<file path="src/rtl/board_reset_ctrl_if.sv">
// Board-side bundle for the reset sequencer: PLL lock and raw buttons in,
// SoC reset, ready flag, conditioned button events and reset cause out.
interface board_reset_ctrl_if #(
  parameter int NUM_BUTTONS = 1
);
  logic                   pll_locked;
  logic [NUM_BUTTONS-1:0] buttons;
  logic                   soc_rst_n;
  logic                   ready;
  logic [NUM_BUTTONS-1:0] btn_level;
  logic [NUM_BUTTONS-1:0] btn_press;
  logic [NUM_BUTTONS-1:0] btn_release;
  logic [1:0]             reset_cause;

  modport master (
    output pll_locked, buttons,
    input  soc_rst_n, ready, btn_level, btn_press, btn_release, reset_cause
  );

  modport slave (
    input  pll_locked, buttons,
    output soc_rst_n, ready, btn_level, btn_press, btn_release, reset_cause
  );
endinterface

</file>
<file path="src/rtl/board_reset_ctrl.sv">
// Board reset sequencer: holds the SoC in reset until the PLL is locked and a
// stretch interval has passed; also debounces buttons and detects long presses.
//
// state       | meaning
// ------------+---------------------------------------------------------
// S_HOLD      | one-cycle reset hold after board reset or long press
// S_WAIT_LOCK | waiting for synchronised PLL lock
// S_STRETCH   | lock seen, counting stable-lock cycles before release
// S_RUN       | SoC released; watch for lock loss and long press
module board_reset_ctrl #(
  parameter int CLOCK_FREQ           = 100_000_000,
  parameter int NUM_BUTTONS          = 1,
  parameter int SYNC_STAGES          = 2,
  parameter int DEBOUNCE_CYCLES      = 1_000_000,
  parameter int RESET_STRETCH_CYCLES = 1024,
  parameter int LONG_PRESS_CYCLES    = 300_000_000,
  parameter int RESET_BUTTON_IDX     = 0
) (
  input  logic              clk,
  input  logic              rst,
  board_reset_ctrl_if.slave bus
);

  localparam int DB_W = $clog2(DEBOUNCE_CYCLES);
  localparam int ST_W = (RESET_STRETCH_CYCLES > 1) ? $clog2(RESET_STRETCH_CYCLES) : 1;
  localparam int LP_W = (LONG_PRESS_CYCLES > 1) ? $clog2(LONG_PRESS_CYCLES) : 1;
  localparam logic [DB_W-1:0] DB_MAX = DB_W'(DEBOUNCE_CYCLES - 1);
  localparam logic [ST_W-1:0] ST_MAX = ST_W'(RESET_STRETCH_CYCLES - 1);
  localparam logic [LP_W-1:0] LP_MAX = LP_W'(LONG_PRESS_CYCLES - 1);

  if (CLOCK_FREQ < 1 || NUM_BUTTONS < 1 || SYNC_STAGES < 2 || DEBOUNCE_CYCLES < 2 ||
      RESET_STRETCH_CYCLES < 1 || LONG_PRESS_CYCLES < 1 ||
      RESET_BUTTON_IDX < 0 || RESET_BUTTON_IDX >= NUM_BUTTONS) begin : g_bad_params
    $error("board_reset_ctrl: invalid parameter set");
  end

  typedef enum logic [1:0] {
    S_HOLD,
    S_WAIT_LOCK,
    S_STRETCH,
    S_RUN
  } state_t;

  state_t                 state;
  logic [SYNC_STAGES-1:0] lock_sync;
  logic [NUM_BUTTONS-1:0] btn_sync [SYNC_STAGES];
  logic                   lock_s;
  logic [NUM_BUTTONS-1:0] btn_s;
  logic [DB_W-1:0]        db_cnt [NUM_BUTTONS];
  logic [NUM_BUTTONS-1:0] level;
  logic [NUM_BUTTONS-1:0] press;
  logic [NUM_BUTTONS-1:0] release_p;
  logic [ST_W-1:0]        st_cnt;
  logic [LP_W-1:0]        lp_cnt;
  logic                   armed;
  logic                   lp_fire;
  logic                   rb_level;
  logic [1:0]             cause;

  always_ff @(posedge clk) begin
    if (rst) begin
      lock_sync <= '0;
      for (int k = 0; k < SYNC_STAGES; k++) btn_sync[k] <= '0;
    end else begin
      lock_sync   <= {lock_sync[SYNC_STAGES-2:0], bus.pll_locked};
      btn_sync[0] <= bus.buttons;
      for (int k = 1; k < SYNC_STAGES; k++) btn_sync[k] <= btn_sync[k-1];
    end
  end

  assign lock_s = lock_sync[SYNC_STAGES-1];
  assign btn_s  = btn_sync[SYNC_STAGES-1];

  // Debounce runs in every state so levels are valid while the SoC is in reset.
  always_ff @(posedge clk) begin
    if (rst) begin
      level     <= '0;
      press     <= '0;
      release_p <= '0;
      for (int i = 0; i < NUM_BUTTONS; i++) db_cnt[i] <= '0;
    end else begin
      for (int i = 0; i < NUM_BUTTONS; i++) begin
        press[i]     <= 1'b0;
        release_p[i] <= 1'b0;
        if (btn_s[i] == level[i]) begin
          db_cnt[i] <= '0;
        end else if (db_cnt[i] == DB_MAX) begin
          level[i]     <= btn_s[i];
          db_cnt[i]    <= '0;
          press[i]     <= btn_s[i];
          release_p[i] <= ~btn_s[i];
        end else begin
          db_cnt[i] <= db_cnt[i] + 1'b1;
        end
      end
    end
  end

  assign rb_level = level[RESET_BUTTON_IDX];
  assign lp_fire  = (state == S_RUN) && rb_level && armed && (lp_cnt == LP_MAX);

  always_ff @(posedge clk) begin
    if (rst) begin
      state  <= S_HOLD;
      st_cnt <= '0;
      lp_cnt <= '0;
      armed  <= 1'b1;
      cause  <= 2'd0;
    end else begin
      if (state != S_RUN || !rb_level) begin
        lp_cnt <= '0;
      end else if (armed) begin
        lp_cnt <= lp_fire ? '0 : lp_cnt + 1'b1;
      end

      // Re-arming needs a release, so a button held through reset fires once.
      if (!rb_level) begin
        armed <= 1'b1;
      end else if (lp_fire) begin
        armed <= 1'b0;
      end

      case (state)
        S_HOLD: begin
          state <= S_WAIT_LOCK;
        end
        S_WAIT_LOCK: begin
          if (lock_s) begin
            state  <= S_STRETCH;
            st_cnt <= '0;
          end
        end
        S_STRETCH: begin
          if (!lock_s) begin
            state  <= S_WAIT_LOCK;
            st_cnt <= '0;
          end else if (st_cnt == ST_MAX) begin
            state <= S_RUN;
          end else begin
            st_cnt <= st_cnt + 1'b1;
          end
        end
        S_RUN: begin
          if (!lock_s) begin
            state <= S_WAIT_LOCK;
            cause <= 2'd1;
          end else if (lp_fire) begin
            state <= S_HOLD;
            cause <= 2'd2;
          end
        end
        default: begin
          state <= S_HOLD;
        end
      endcase
    end
  end

  assign bus.soc_rst_n   = (state == S_RUN);
  assign bus.ready       = (state == S_RUN);
  assign bus.btn_level   = level;
  assign bus.btn_press   = press;
  assign bus.btn_release = release_p;
  assign bus.reset_cause = cause;

endmodule
</file>
<file path="src/flat_wrapper.sv">
// flat-port wrapper written by rule: the top's interface ports become plain ports
module board_reset_ctrl_flat 
#(
  parameter int CLOCK_FREQ           = 100_000_000,
  parameter int NUM_BUTTONS          = 1,
  parameter int SYNC_STAGES          = 2,
  parameter int DEBOUNCE_CYCLES      = 1_000_000,
  parameter int RESET_STRETCH_CYCLES = 1024,
  parameter int LONG_PRESS_CYCLES    = 300_000_000,
  parameter int RESET_BUTTON_IDX     = 0
)
  (clk, rst, bus_pll_locked, bus_buttons, bus_soc_rst_n, bus_ready, bus_btn_level, bus_btn_press, bus_btn_release, bus_reset_cause);
  board_reset_ctrl_if #(.NUM_BUTTONS(NUM_BUTTONS)) bus_i ();
  input  logic clk;
  input  logic rst;
  input wire logic [$bits(bus_i.pll_locked)-1:0] bus_pll_locked;
  input wire logic [$bits(bus_i.buttons)-1:0] bus_buttons;
  output wire logic [$bits(bus_i.soc_rst_n)-1:0] bus_soc_rst_n;
  output wire logic [$bits(bus_i.ready)-1:0] bus_ready;
  output wire logic [$bits(bus_i.btn_level)-1:0] bus_btn_level;
  output wire logic [$bits(bus_i.btn_press)-1:0] bus_btn_press;
  output wire logic [$bits(bus_i.btn_release)-1:0] bus_btn_release;
  output wire logic [$bits(bus_i.reset_cause)-1:0] bus_reset_cause;
  assign bus_i.pll_locked = bus_pll_locked;
  assign bus_i.buttons = bus_buttons;
  assign bus_soc_rst_n = bus_i.soc_rst_n;
  assign bus_ready = bus_i.ready;
  assign bus_btn_level = bus_i.btn_level;
  assign bus_btn_press = bus_i.btn_press;
  assign bus_btn_release = bus_i.btn_release;
  assign bus_reset_cause = bus_i.reset_cause;
  board_reset_ctrl #(.CLOCK_FREQ(CLOCK_FREQ), .NUM_BUTTONS(NUM_BUTTONS), .SYNC_STAGES(SYNC_STAGES), .DEBOUNCE_CYCLES(DEBOUNCE_CYCLES), .RESET_STRETCH_CYCLES(RESET_STRETCH_CYCLES), .LONG_PRESS_CYCLES(LONG_PRESS_CYCLES), .RESET_BUTTON_IDX(RESET_BUTTON_IDX)) u_core (.clk(clk), .rst(rst), .bus(bus_i));
endmodule
</file>
<file path="config.mk">
export PLATFORM = ihp-sg13g2
export DESIGN_NAME = board_reset_ctrl_flat
export DESIGN_NICKNAME = d
export VERILOG_FILES = /design/src/rtl/board_reset_ctrl_if.sv /design/src/rtl/board_reset_ctrl.sv /design/src/flat_wrapper.sv
export SDC_FILE = /design/constraint.sdc
export NUM_CORES = 1
export LEC_CHECK = 0
export ABC_AREA = 0
export ABC_CLOCK_PERIOD_IN_PS = 2420
export BUFFER_PORTS_ARGS = -buffer_cell sg13g2_buf_4
export CORE_UTILIZATION = 45
export CTS_BUF_LIST = sg13g2_buf_16
export CTS_CLUSTER_SIZE = 7
export DETAILED_ROUTE_END_ITERATION = 8
export GPL_ROUTABILITY_DRIVEN = 0
export GPL_TIMING_DRIVEN = 0
export PLACE_DENSITY_LB_ADDON = 0.3
export SETUP_SLACK_MARGIN = 0.2
export SYNTH_ARGS = -nofsm -noshare
export SYNTH_HDL_FRONTEND = slang
export SYNTH_SLANG_ARGS = --single-unit
</file>
<file path="constraint.sdc">
create_clock -name clk -period 2.42 [get_ports clk]
set_input_delay 0.363 -clock clk [delete_from_list [all_inputs] [get_ports clk]]
set_output_delay 0.363 -clock clk [all_outputs]
set_load 0.02 [all_outputs]
</file>
* Word level (Yosys, flattened, before mapping)
Memory sizes are Yosys's and may differ from the RTL's.
Cells that the tools add are included.
** Word-level totals
- Bits in registers :: 49
- Bits in writable memories :: 22
- Bits of input ports :: 4
- Word-level logic and storage cells :: 85
- Memories :: 2
** Memory list
- u_core.db_cnt :: depth 1, bits a word 20, rd ports 1, clocked after Yosys merged registers in 0, write ports 1, line board_reset_ctrl.sv:49 : logic [DB_W-1:0] db_cnt [NUM_BUTTONS];
- u_core.btn_sync :: depth 2, bits a word 1, rd ports 2, clocked after Yosys merged registers in 0, write ports 2, line board_reset_ctrl.sv:46 : logic [NUM_BUTTONS-1:0] btn_sync [SYNC_STAGES];
** Operators by class
- Add/subtract/negate cells :: 3
- Equality and inequality tests :: 13
- Multiplexer cells :: 35
- Bitwise gates (word level) :: 6
- Reduce and logical (&&, ||, !) cells :: 17
** Operator list (number)
- 2-to-1 mux 20 bit :: 3
- OR reduction 20 bit :: 3
- 2-to-1 mux 10 bit :: 3
- adder 29 x 1 -> 29 bit (second input constant) :: 1
- == test 29 bit (second input constant) :: 1
- 2-to-1 mux 29 bit :: 1
- adder 20 x 1 -> 20 bit (second input constant) :: 1
- == test 20 bit (second input constant) :: 1
- one-hot mux 10 bit (2 select lines) :: 1
- 2-to-1 mux 1 bit :: 19
- 2-to-1 mux 2 bit :: 7
- adder 10 x 1 -> 10 bit (second input constant) :: 1
- == test 10 bit (second input constant) :: 1
- inequality test 3 bit (second input constant) :: 3
- one-hot mux 2 bit (4 select lines) :: 1
- AND reduction 3 bit :: 2
- == test 2 bit (second input constant) :: 2
- inequality test 2 bit (second input constant) :: 2
- NOT 1 bit :: 4
- AND reduction 2 bit :: 2
- OR reduction 2 bit :: 2
- logical AND 1 bit :: 3
- OR reduction 3 bit :: 1
- == test 2 x 1 -> 1 bit (second input constant) :: 1
- 7 further kinds :: 8

* Depth between registers and ports, before layout
Gate-level depths: netlist of run 1.
- Word-level depth :: 8
- Mapped depth :: 8

* Worst setup path after synthesis of run 1
Ideal clock, no wire load.
- Kind :: reg2reg
- From :: register u_core.lp_cnt[5]
- To :: register u_core.lp_cnt[26]
- Setup time :: 0.124 ns
- Arrival time :: 1.073 ns
- Data required time :: 2.296 ns
- Slack :: 1.223 ns
- Cell stages (with the launch flop) :: 7
- Cell sequence :: dfrbpq_1 > nand4_1 > or4_2 > buf_8 > nor4_1 > xnor2_1 > nor2_1
** Between the ends
- Word-level cells in the longest chain between the ends :: 3
** RTL lines
- start: declaration :: line board_reset_ctrl.sv:54 : logic [LP_W-1:0] lp_cnt;
- start signal: assignment :: line board_reset_ctrl.sv:113 : lp_cnt <= lp_fire ? '0 : lp_cnt + 1'b1;
- parallel branches: the longest is 2 deep, another holds adder 29 x 1 -> 29 bit
- 2-to-1 mux 29 bit (*) :: line board_reset_ctrl.sv:113
Mark *: on every way between the ends.
A chain may end at the register's enable or synchronous reset.

==> impl_metrics.csv, run 1 <==
group,metric,value,unit
outcome,status,"complete, but fails checks",
outcome,violations,"max-fanout violations",
clock_network,cts_tree,"built",
timing,finalCritPeriodShare,71.6,%
final_layout,multi_input_area,2860,um2
timing,tns,0,ns
yosys,synthDistinctLibCells,30,
final_layout,fill_cells,755,
yosys,synth.avg_cell_area,17.0,um2
yosys,syn-instance-count,387,
global_route,use_metal3,9.25,%
die,die_h,156,um
placed_design,dp.final_hpwl,7050,um
clock_network,postCtsHoldBufs,0,
global_route,top_usage_layer,"Metal2",
hold_path,min_path_type,"flop to flop",
clock_network,cts_root_buffer,"buf_16",
global_route,grtUsagemetal2,14.5,%
routing,num_vias,2748,
worst_setup_path,worstSetupPathType,"flop to flop",
final_layout,most-common-layout-cells,"71 x dfrbpq_1, 71 x tiehi, 64 x nor2_1, 26 x nand4_1, 25 x nand2_1",
placed_design,dpl_worst_slack,0.635,ns
hold_path,holdPathStages,1,
die,taps,0,
power_and_ir_drop,intPower,2.63,mW
clock_network,cts.clk_slew.worst_paths,0.02,ns
final_layout,diodes,0,
timing,setup_viol,0,
power_and_ir_drop,ir_drop,10.7,mV
timing,finClkSkew,0.00398,ns
timing,fmax,577,MHz
power_and_ir_drop,p_switching,0.422,mW
global_route,antenna_found_initial,0,
die,core_area,14100,um2
timing,drv_fanout,1,
worst_setup_path,cp_cell_sequence,"and4_1 -> nand3_1 -> nor4_2 -> or2_1 -> buf_8 -> buf_1 -> buf_8 -> buf_1 -> nor2_1",
die,start_util,46.7,%
worst_setup_path,cp.arrival,1.82,ns
flow_run,maxCapViolCount,0,
clock_network,numClockSinks,71,
worst_setup_path,cp_slowest_stage_delay,0.24,ns
worst_setup_path,end_kind,"flop",
clock_network,clk-insertion-delay-late,0.21,ns
global_route,grt_overflow,0,
die,die_w,156,um
global_route,grt_max_degree,17,
power_and_ir_drop,p_per_area,374,nW/um2
clock_network,clockBufferDepth,2,
worst_setup_path,critPathMaxFanout,8,
routing,dr.pass1.iters,4,
timing,layout_setup_ws,0.687,ns
power_and_ir_drop,p_leak,417,nW
die,fp-row-count,31,
final_layout,regArea,3480,um2
global_route,grt_usage,5.80,%
timing,rsz0062_at_grt,"no",
power_and_ir_drop,p_seq_share,52.4,%
routing,ant_nets,0,
timing,worstMarginPinSlew,0.457,ns
final_layout,synthToLayoutAreaGrowth,23.5,%
final_layout,finalNetCount,501,
power_and_ir_drop,p_total,3.05,mW
timing,fin_crit,1.73,ns
global_route,metal4_usage,0,%
worst_setup_path,cp.required,2.51,ns
yosys,ys.warnings.count,1,
routing,remaining_drc_errors,0,
yosys,synth-seq-area-share,52.7,%
routing,routedWlPerCell,18.4,um
routing,vias_per_cell,5.45,
worst_setup_path,rrSetupSlack,0.69,ns
timing,hold_viol_final,0,
final_layout,drive_gt1_share,7.74,%
global_route,grt_pass1_vias,2808,
placed_design,port-buffer-count,10,
clock_network,ctsResizeCount,0,
final_layout,final_cells,504,
power_and_ir_drop,p_comb_share,1.1,%
power_and_ir_drop,p_clk_share,46.5,%
clock_network,numCtsBuffers,17,
placed_design,placed_cells,478,
timing,slew_violations,0,
clock_network,cts_setup_buffers,0,
yosys,syn_area,6600,um2
yosys,synth-seq-cells,71,
die,dieArea,24400,um2
global_route,grt_pass1_wl,16100,um
worst_setup_path,crit_path_top_delay_cell,"nor4_2",
routing,wl,9290,um
routing,drtIter0Drc,194,
worst_setup_path,startpoint_type,"flop",
power_and_ir_drop,p_sw_share,13.8,%
timing,relSlewSlack,81.8,%
die,ios,11,
worst_setup_path,worst-r2r-cell-count,9,
clock_network,htreeDepth,4,
metrics by stage:
stage,utilization [%],hold slack (ns),instance area (um2)
global placement,51.3,0.248,7250
global route,57.7,0.271,8150
detailed placement,51.9,0.254,7330
floorplan,-,0.246,7100
CTS,57.7,0.260,8150
finish,57.7,0.258,8150
path summary, 6_finish.rpt:
kind	end	from
setup / recovery	u_core.db_cnt[0][2]	u_core.db_cnt[0][0]
hold / removal	u_core.lock_sync[1]	u_core.lock_sync[0]
setup reg to reg	u_core.db_cnt[0][2]	u_core.db_cnt[0][0]
hold reg to reg	u_core.lock_sync[1]	u_core.lock_sync[0]
metal layers:
layer | vias to the layer above | wire (um)
Metal5 | - | 28
Metal1 | 1545 | -
Metal4 | 2 | 96
Metal3 | 36 | 4190
Metal2 | 1165 | 4980
cells in the mapped netlist:
cell type | count | area, um2
and3_1 | 4 | 50.8
o21ai_1 | 12 | 109
buf_2 | 2 | 18.1
dfrbpq_1 | 71 | 3480
nor4_1 | 11 | 120
or4_2 | 1 | 16.3
or3_1 | 5 | 63.5
nor2b_1 | 8 | 72.6
tiehi | 1 | 7.26
buf_4 | 2 | 29.0
buf_8 | 3 | 70.8
nand3_1 | 24 | 218
inv_1 | 15 | 81.6
a21o_1 | 1 | 12.7
buf_1 | 7 | 50.8
nor2_1 | 64 | 464
xor2_1 | 21 | 305
nand4_1 | 26 | 283
a221oi_1 | 1 | 14.5
nor4_2 | 4 | 87.1
a22oi_1 | 1 | 10.8
a21oi_1 | 15 | 136
nand2_1 | 25 | 181
xnor2_1 | 22 | 319
nand3b_1 | 2 | 25.4
nor3_1 | 17 | 154
and2_1 | 10 | 90.7
or2_1 | 3 | 27.2
and4_1 | 3 | 43.5
nand2b_1 | 6 | 54.4
sequential cells by signal, indices dropped and copies added (netlist names):
name                    cells
u_core.armed                1
u_core.btn_sync             2
u_core.bus.btn_level        1
u_core.bus.btn_press        1
u_core.bus.btn_release      1
u_core.bus.reset_cause      2
u_core.db_cnt              20
u_core.lock_sync            2
u_core.lp_cnt              29
u_core.st_cnt              10
u_core.state                2
cell families (layout without fill, tap and decap cells):
group | after synthesis | in the layout | synth area share, %
and+or+nand+nor | 213 | 213 | 29.6
DFF | 71 | 71 | 52.7
xor gates and xnor gates | 43 | 43 | 9.46
AOI/OAI and AO/OA | 30 | 30 | 4.29
buffers and inverters | 29 | 76 | 3.80
other | 1 | 71 | 0.110
power by group through the flow:
| stage | sequential, mW | combinational (mW) | clock (mW) |
|---|---|---|---|
| after floorplan | 1.61 | 0.0244 | 0 |
| after global placement | 1.61 | 0.0314 | 0 |
| after detailed placement | 1.61 | 0.0335 | 0 |
| after CTS | 1.60 | 0.0336 | 1.44 |
| after global routing | 1.60 | 0.0403 | 1.50 |
| final | 1.60 | 0.0350 | 1.42 |
cell type report:
| class | instances | share of cell area, % |
|---|---|---|
| buffer | 14 | 2.07 |
| clock buffer | 17 | 9.46 |
| clock inverter | 9 | 0.601 |
| inverter | 15 | 1.00 |
| multi-input combinational | 286 | 35.1 |
| sequential | 71 | 42.7 |
| tie | 71 | 6.32 |
| timing repair buffer | 21 | 2.76 |
worst max-delay path, delay by kind of cell, from the launching register on:
family                 cells  cell delay [ns]
DFF                        1             0.23
buffers and inverters      4             0.52
and+or+nand+nor            5             0.85
No activity file was read; power rests on OpenSTA's default activity.
==> run 2: changes to the inputs <==
--- a/config.mk
+++ b/config.mk
@@ -6,7 +6,7 @@
 export NUM_CORES = 1
 export LEC_CHECK = 0
 export ABC_AREA = 0
-export ABC_CLOCK_PERIOD_IN_PS = 2420
+export ABC_CLOCK_PERIOD_IN_PS = 1700
 export BUFFER_PORTS_ARGS = -buffer_cell sg13g2_buf_4
 export CORE_UTILIZATION = 45
 export CTS_BUF_LIST = sg13g2_buf_16
==> constraint.sdc (replaced) <==
create_clock -name clk -period 1.7 [get_ports clk]
set_input_delay 0.255 -clock clk [delete_from_list [all_inputs] [get_ports clk]]
set_output_delay 0.255 -clock clk [all_outputs]
set_load 0.02 [all_outputs]
==> run 2 against run 1 <==
Net effect: the flow still finishes with violations (max-fanout violations); cell count is 2.0% higher; clock skew hardly changed; total power is 42% higher; wire length is 3.6% higher; maximum frequency is 24% higher; sequential share of layout area is 0.74 points lower; clock-buffer cell count stayed put; worst setup slack worse by 0.38 ns; register-to-register slack worse by 0.38 ns; non-clock buffer count is 10 higher; global-route usage is 0.082 points higher; critical path type unchanged.
==> impl_metrics.csv, run 2 (same netlist as run 1, synthesis figures left out) <==
group,metric,value,unit
timing,finalCritPeriodShare,81.9,%
timing,worstMarginPinSlew,0.315,ns
placed_design,placed_cells,478,
routing,wl_metal2,5280,um
die,start_util,46.7,%
global_route,grt_usage,5.88,%
final_layout,finalNetCount,511,
clock_network,numCtsBuffers,17,
final_layout,diodes,0,
worst_setup_path,critPathMaxFanout,8,
global_route,grt_pass1_vias,2836,
outcome,violations,"max-fanout violations",
global_route,antenna_found_initial,0,
die,fp-row-count,31,
power_and_ir_drop,p_leak,410,nW
routing,top_layer_used,"Metal4",
global_route,grt_overflow,0,
timing,fmax,718,MHz
routing,num_vias,2794,
hold_path,whs_endpoint,"u_core.lock_sync[0]",
routing,drtIter0Drc,226,
timing,drv_fanout,1,
clock_network,clockBufferDepth,2,
worst_setup_path,end_kind,"flop",
clock_network,numClockSinks,71,
flow_run,maxCapViolCount,0,
timing,slew_violations,0,
worst_setup_path,cp.required,1.79,ns
final_layout,synthToLayoutAreaGrowth,25.9,%
die,taps,0,
routing,metal4_length,80,um
routing,remaining_drc_errors,0,
timing,relSlewSlack,87.4,%
routing,routedWlPerCell,18.7,um
timing,fin_crit,1.39,ns
hold_path,min_from,"bus_pll_locked",
final_layout,drive_gt1_share,10.5,%
timing,whs,0.200,ns
final_layout,largest_reg_flops,29,
worst_setup_path,worstSetupPathType,"flop to flop",
clock_network,cts_root_buffer,"buf_16",
die,core_area,14100,um2
clock_network,postCtsHoldBufs,0,
outcome,status,"complete, but fails checks",
worst_setup_path,r2r_start,"u_core.db_cnt[0][10]",
routing,route.metal3.wl,4260,um
worst_setup_path,rrSetupSlack,0.31,ns
worst_setup_path,r2r-end,"u_core.db_cnt[0][2]",
die,die_w,156,um
placed_design,dp.final_hpwl,7050,um
global_route,grt_max_degree,17,
clock_network,htreeDepth,4,
final_layout,top_regs,"u_core.lp_cnt: 29 flops, u_core.db_cnt: 20 flops, u_core.st_cnt: 10 flops",
worst_setup_path,worst-r2r-cell-count,10,
die,die_h,156,um
timing,finClkSkew,0.00443,ns
worst_setup_path,cp.arrival,1.48,ns
clock_network,cts_tree,"built",
clock_network,cts.clk_slew.worst_paths,0.02,ns
routing,vias_per_cell,5.44,
worst_setup_path,startpoint_type,"flop",
final_layout,top_register,"u_core.lp_cnt",
clock_network,clk-insertion-delay-late,0.21,ns
routing,dr.pass1.iters,4,
timing,rsz0062_at_grt,"yes",
timing,setup_viol,0,
routing,wl,9630,um
placed_design,port-buffer-count,10,
die,ios,11,
routing,ant_nets,0,
hold_path,holdPathStages,2,
final_layout,final_common_cell,"tiehi",
final_layout,most-common-layout-cells,"71 x tiehi, 68 x dfrbpq_1, 64 x nor2_1, 26 x nand4_1",
global_route,grt_pass1_wl,16300,um
power_and_ir_drop,ir_drop,16.0,mV
power_and_ir_drop,p_per_area,523,nW/um2
timing,hold_viol_final,0,
final_layout,final_cells,514,
hold_path,min_path_type,"primary input to flop",
die,dieArea,24400,um2
-- run 2: cell types whose count changed in the layout (fill, tap and decap cells not counted), sizes merged --
cell / previous run / this run
buf: 52 / 62
-- run 2: worst max path at each step --
stage                                    start                  end  slack (ns)  cells past startpoint
final                     u_core.db_cnt[0][10]  u_core.db_cnt[0][2]        0.31                     10
after global routing          u_core.lp_cnt[5]    u_core.lp_cnt[15]        0.17                      9
after CTS                 u_core.db_cnt[0][10]  u_core.db_cnt[0][2]        0.20                     10
after detailed placement   u_core.db_cnt[0][0]  u_core.db_cnt[0][2]       -0.08                      9
after global placement       u_core.lp_cnt[21]    u_core.lp_cnt[15]        0.18                      6
after floorplan               u_core.lp_cnt[5]    u_core.lp_cnt[26]        0.50                      6
-- run 2: repair_timing --
action                     in CTS  in global routing
setup buffers                   7                  3
gates cloned                    0                  0
setup endpoints to repair      21                 29
pin swaps                       5                  5
resized for setup               3                 13
-- run 2: metrics by stage --
stage	instance area [um2]	total power, mW	setup TNS (ns)	setup slack (ns)	util [%]
6_report	8300	4.35	0	0.307	58.8
5_1_grt	8300	4.46	0	0.175	58.8
4_1_cts	8210	4.38	0	0.199	58.1
3_5_place_dp	7330	2.34	-0.617	-0.0847	51.9
3_3_place_gp	7250	2.34	0	0.183	51.3
2_1_floorplan	7100	2.32	0	0.503	-
-- run 2: final cells by class --
type	instances	area (um2)
Fill cell	740	5810
Sequential cell	71	3480
Multi-Input combinational cell	286	2920
Clock buffer	17	771
Tie cell	71	515
Timing Repair Buffer	31	316
Buffer	14	169
Inverter	15	81.6
Clock inverter	9	49.0
-- run 2: critical path: stages (launching register included) --
cell and delay [ns]:
dfrbpq_1 0.16, buf_4 0.09, nor4_2 0.14, nand4_1 0.14, nor4_2 0.19, or2_1 0.14, buf_8 0.08, buf_4 0.11
buf_8 0.08, buf_4 0.10, nor2_1 0.04
-- run 2: power breakdown --
group	switching [mW]	internal, mW
Sequential	0.00539	2.27
Combinational	0.0344	0.0168
Clock	0.564	1.46
Total	0.603	3.74
-- run 2: per-layer routing --
layer / global-route usage, % / vias to the layer above
Metal5: 0 / -
Metal4: 0 / 0
Metal3: 9.31 / 26
Metal2: 14.8 / 1201
Metal1: - / 1567
==> run 3: changes to the inputs <==
--- a/config.mk
+++ b/config.mk
@@ -6,7 +6,7 @@
 export NUM_CORES = 1
 export LEC_CHECK = 0
 export ABC_AREA = 0
-export ABC_CLOCK_PERIOD_IN_PS = 1700
+export ABC_CLOCK_PERIOD_IN_PS = 1250
 export BUFFER_PORTS_ARGS = -buffer_cell sg13g2_buf_4
 export CORE_UTILIZATION = 45
 export CTS_BUF_LIST = sg13g2_buf_16
==> constraint.sdc (replaced) <==
create_clock -name clk -period 1.25 [get_ports clk]
set_input_delay 0.1875 -clock clk [delete_from_list [all_inputs] [get_ports clk]]
set_output_delay 0.1875 -clock clk [all_outputs]
set_load 0.02 [all_outputs]
==> run 3 against run 2 <==
Net effect: the run ends with max-fanout violations, negative setup slack unresolved; sequential share of layout area decreased by 6.1 points; wire length up 43%; core utilization grew 11 points; clock power up 40%; total power up 39%; via count grew 26%; largest power group unchanged.
==> impl_metrics.csv, run 3 (same netlist as run 1, synthesis figures left out) <==
group,metric,value,unit
power_and_ir_drop,p_per_area,610,nW/um2
routing,dr.pass1.iters,5,
global_route,grt_pass1_wl,19700,um
worst_setup_path,crit_start,"u_core.lp_cnt[16]",
placed_design,dp.final_hpwl,7100,um
clock_network,postCtsHoldBufs,0,
die,fp-row-count,31,
final_layout,final_cells,606,
clock_network,numCtsBuffers,17,
timing,fin_crit,1.35,ns
timing,relSlewSlack,88.3,%
clock_network,cts.clk_slew.worst_paths,0.02,ns
outcome,violations,"max-fanout violations, negative setup slack",
global_route,grt_usage,7.04,%
outcome,status,"complete, but fails checks",
global_route,antenna_found_initial,0,
hold_path,min_path_type,"primary input to flop",
die,taps,0,
final_layout,largest_reg_flops,29,
clock_network,clk-insertion-delay-late,0.22,ns
global_route,grt_pass1_vias,3305,
die,core_area,14100,um2
placed_design,placed_cells,478,
placed_design,port-buffer-count,10,
final_layout,design_area,9890,um2
routing,ant_nets,0,
clock_network,cts_tree,"built",
clock_network,cts_root_buffer,"buf_16",
final_layout,synthToLayoutAreaGrowth,50.0,%
global_route,grt_overflow,0,
worst_setup_path,worstSetupPathType,"flop to flop",
worst_setup_path,r2r_start,"u_core.lp_cnt[16]",
die,die_w,156,um
clock_network,htreeDepth,4,
worst_setup_path,startpoint_type,"flop",
timing,setup_viol,28,
power_and_ir_drop,p_total,6.03,mW
routing,remaining_drc_errors,0,
timing,worstMarginPinSlew,0.294,ns
flow_run,maxCapViolCount,0,
die,start_util,46.7,%
routing,vias_per_cell,5.81,
routing,drtIter0Drc,304,
timing,rsz0062_at_grt,"yes",
timing,drv_fanout,1,
final_layout,most-common-layout-cells,"72 x buf_1, 71 x tiehi, 38 x dfrbpq_2, 34 x nor2_1, 33 x dfrbpq_1",
routing,routedWlPerCell,22.7,um
timing,slew_violations,0,
die,ios,11,
die,die_h,156,um
clock_network,numClockSinks,71,
final_layout,top_regs,"u_core.lp_cnt: 29 flops, u_core.db_cnt: 20 flops, u_core.st_cnt: 10 flops",
final_layout,top_register,"u_core.lp_cnt",
worst_setup_path,critPathMaxFanout,6,
worst_setup_path,end_kind,"flop",
final_layout,final_common_cell,"buf_1",
clock_network,clockBufferDepth,2,
final_layout,final_util,70.1,%
timing,fmax,739,MHz
timing,layout_setup_ws,-0.102,ns
final_layout,finalNetCount,598,
final_layout,diodes,0,
timing,hold_viol_final,0,
final_layout,drive_gt1_share,31.4,%
worst_setup_path,cp.required,1.34,ns
hold_path,min_from,"bus_pll_locked",
placed_design,place_area,7460,um2
routing,wl,13700,um
die,dieArea,24400,um2
power_and_ir_drop,ir_drop,12.5,mV
power_and_ir_drop,p_leak,349,nW
global_route,grt_max_degree,17,
timing,finalCritPeriodShare,108,%
worst_setup_path,cp.arrival,1.44,ns
timing,tns,-1.11,ns
timing,finClkSkew,0.00960,ns
routing,num_vias,3522,
final_layout,fill_cells,592,
## run 3: cell types whose count changed in the layout (fill, tap and decap cells not counted), sizes merged
cell  change
buf      +87
inv       +5
## run 3: routing by layer
| layer | vias up | GRT usage, % | wire length (um) |
|---|---|---|---|
| Metal2 | 1560 | 18.0 | 7160 |
| Metal3 | 208 | 10.5 | 5260 |
| Metal5 | - | 0 | 33 |
| Metal4 | 5 | 0.564 | 1290 |
| Metal1 | 1749 | - | - |
## run 3: final timing paths
path / to / slack (ns) / depth (start not counted)
worst max-delay path: u_core.lp_cnt[15] / -0.10 / 7
worst min-delay path: u_core.lock_sync[0] / 0.13 / 2
worst max register to register: u_core.lp_cnt[15] / -0.10 / 7
worst min register to register: u_core.lock_sync[1] / 0.26 / 1
## run 3: area by class of cell
type | count | area (um2) | share of cell area, %
Clock buffer | 17 | 771 | 7.80
Timing Repair Buffer | 118 | 1430 | 14.5
Tie cell | 71 | 515 | 5.21
Multi-Input combinational cell | 286 | 3230 | 32.6
Clock inverter | 14 | 76.2 | 0.770
Sequential cell | 71 | 3550 | 35.9
Inverter | 15 | 88.9 | 0.899
Buffer | 14 | 232 | 2.35
## run 3: power by group
part | internal (mW) | switching (mW)
Combinational | 0.0421 | 0.0599
Clock | 1.99 | 0.838
Sequential | 3.09 | 0.00831
Total | 5.13 | 0.906
## run 3: per-stage QoR
step | setup slack [ns] | hold WS (ns)
6_report | -0.102 | 0.131
2_1_floorplan | 0.0676 | 0.246
3_5_place_dp | -0.514 | 0.251
5_1_grt | -0.184 | 0.122
4_1_cts | -0.0176 | 0.118
3_3_place_gp | -0.256 | 0.250
## run 3: repair_timing
action	CTS	global route
resized for setup	85	67
setup endpoints to repair	62	60
setup buffers	64	33
pin swaps	59	53
## run 3: worst max-delay path, stage by stage, from the launching register on
cell      delay, ns
dfrbpq_2       0.23
nand4_1        0.22
nor4_2         0.17
nand4_1        0.25
buf_4          0.16
buf_8          0.08
nand4_1        0.04
nand3_1        0.09
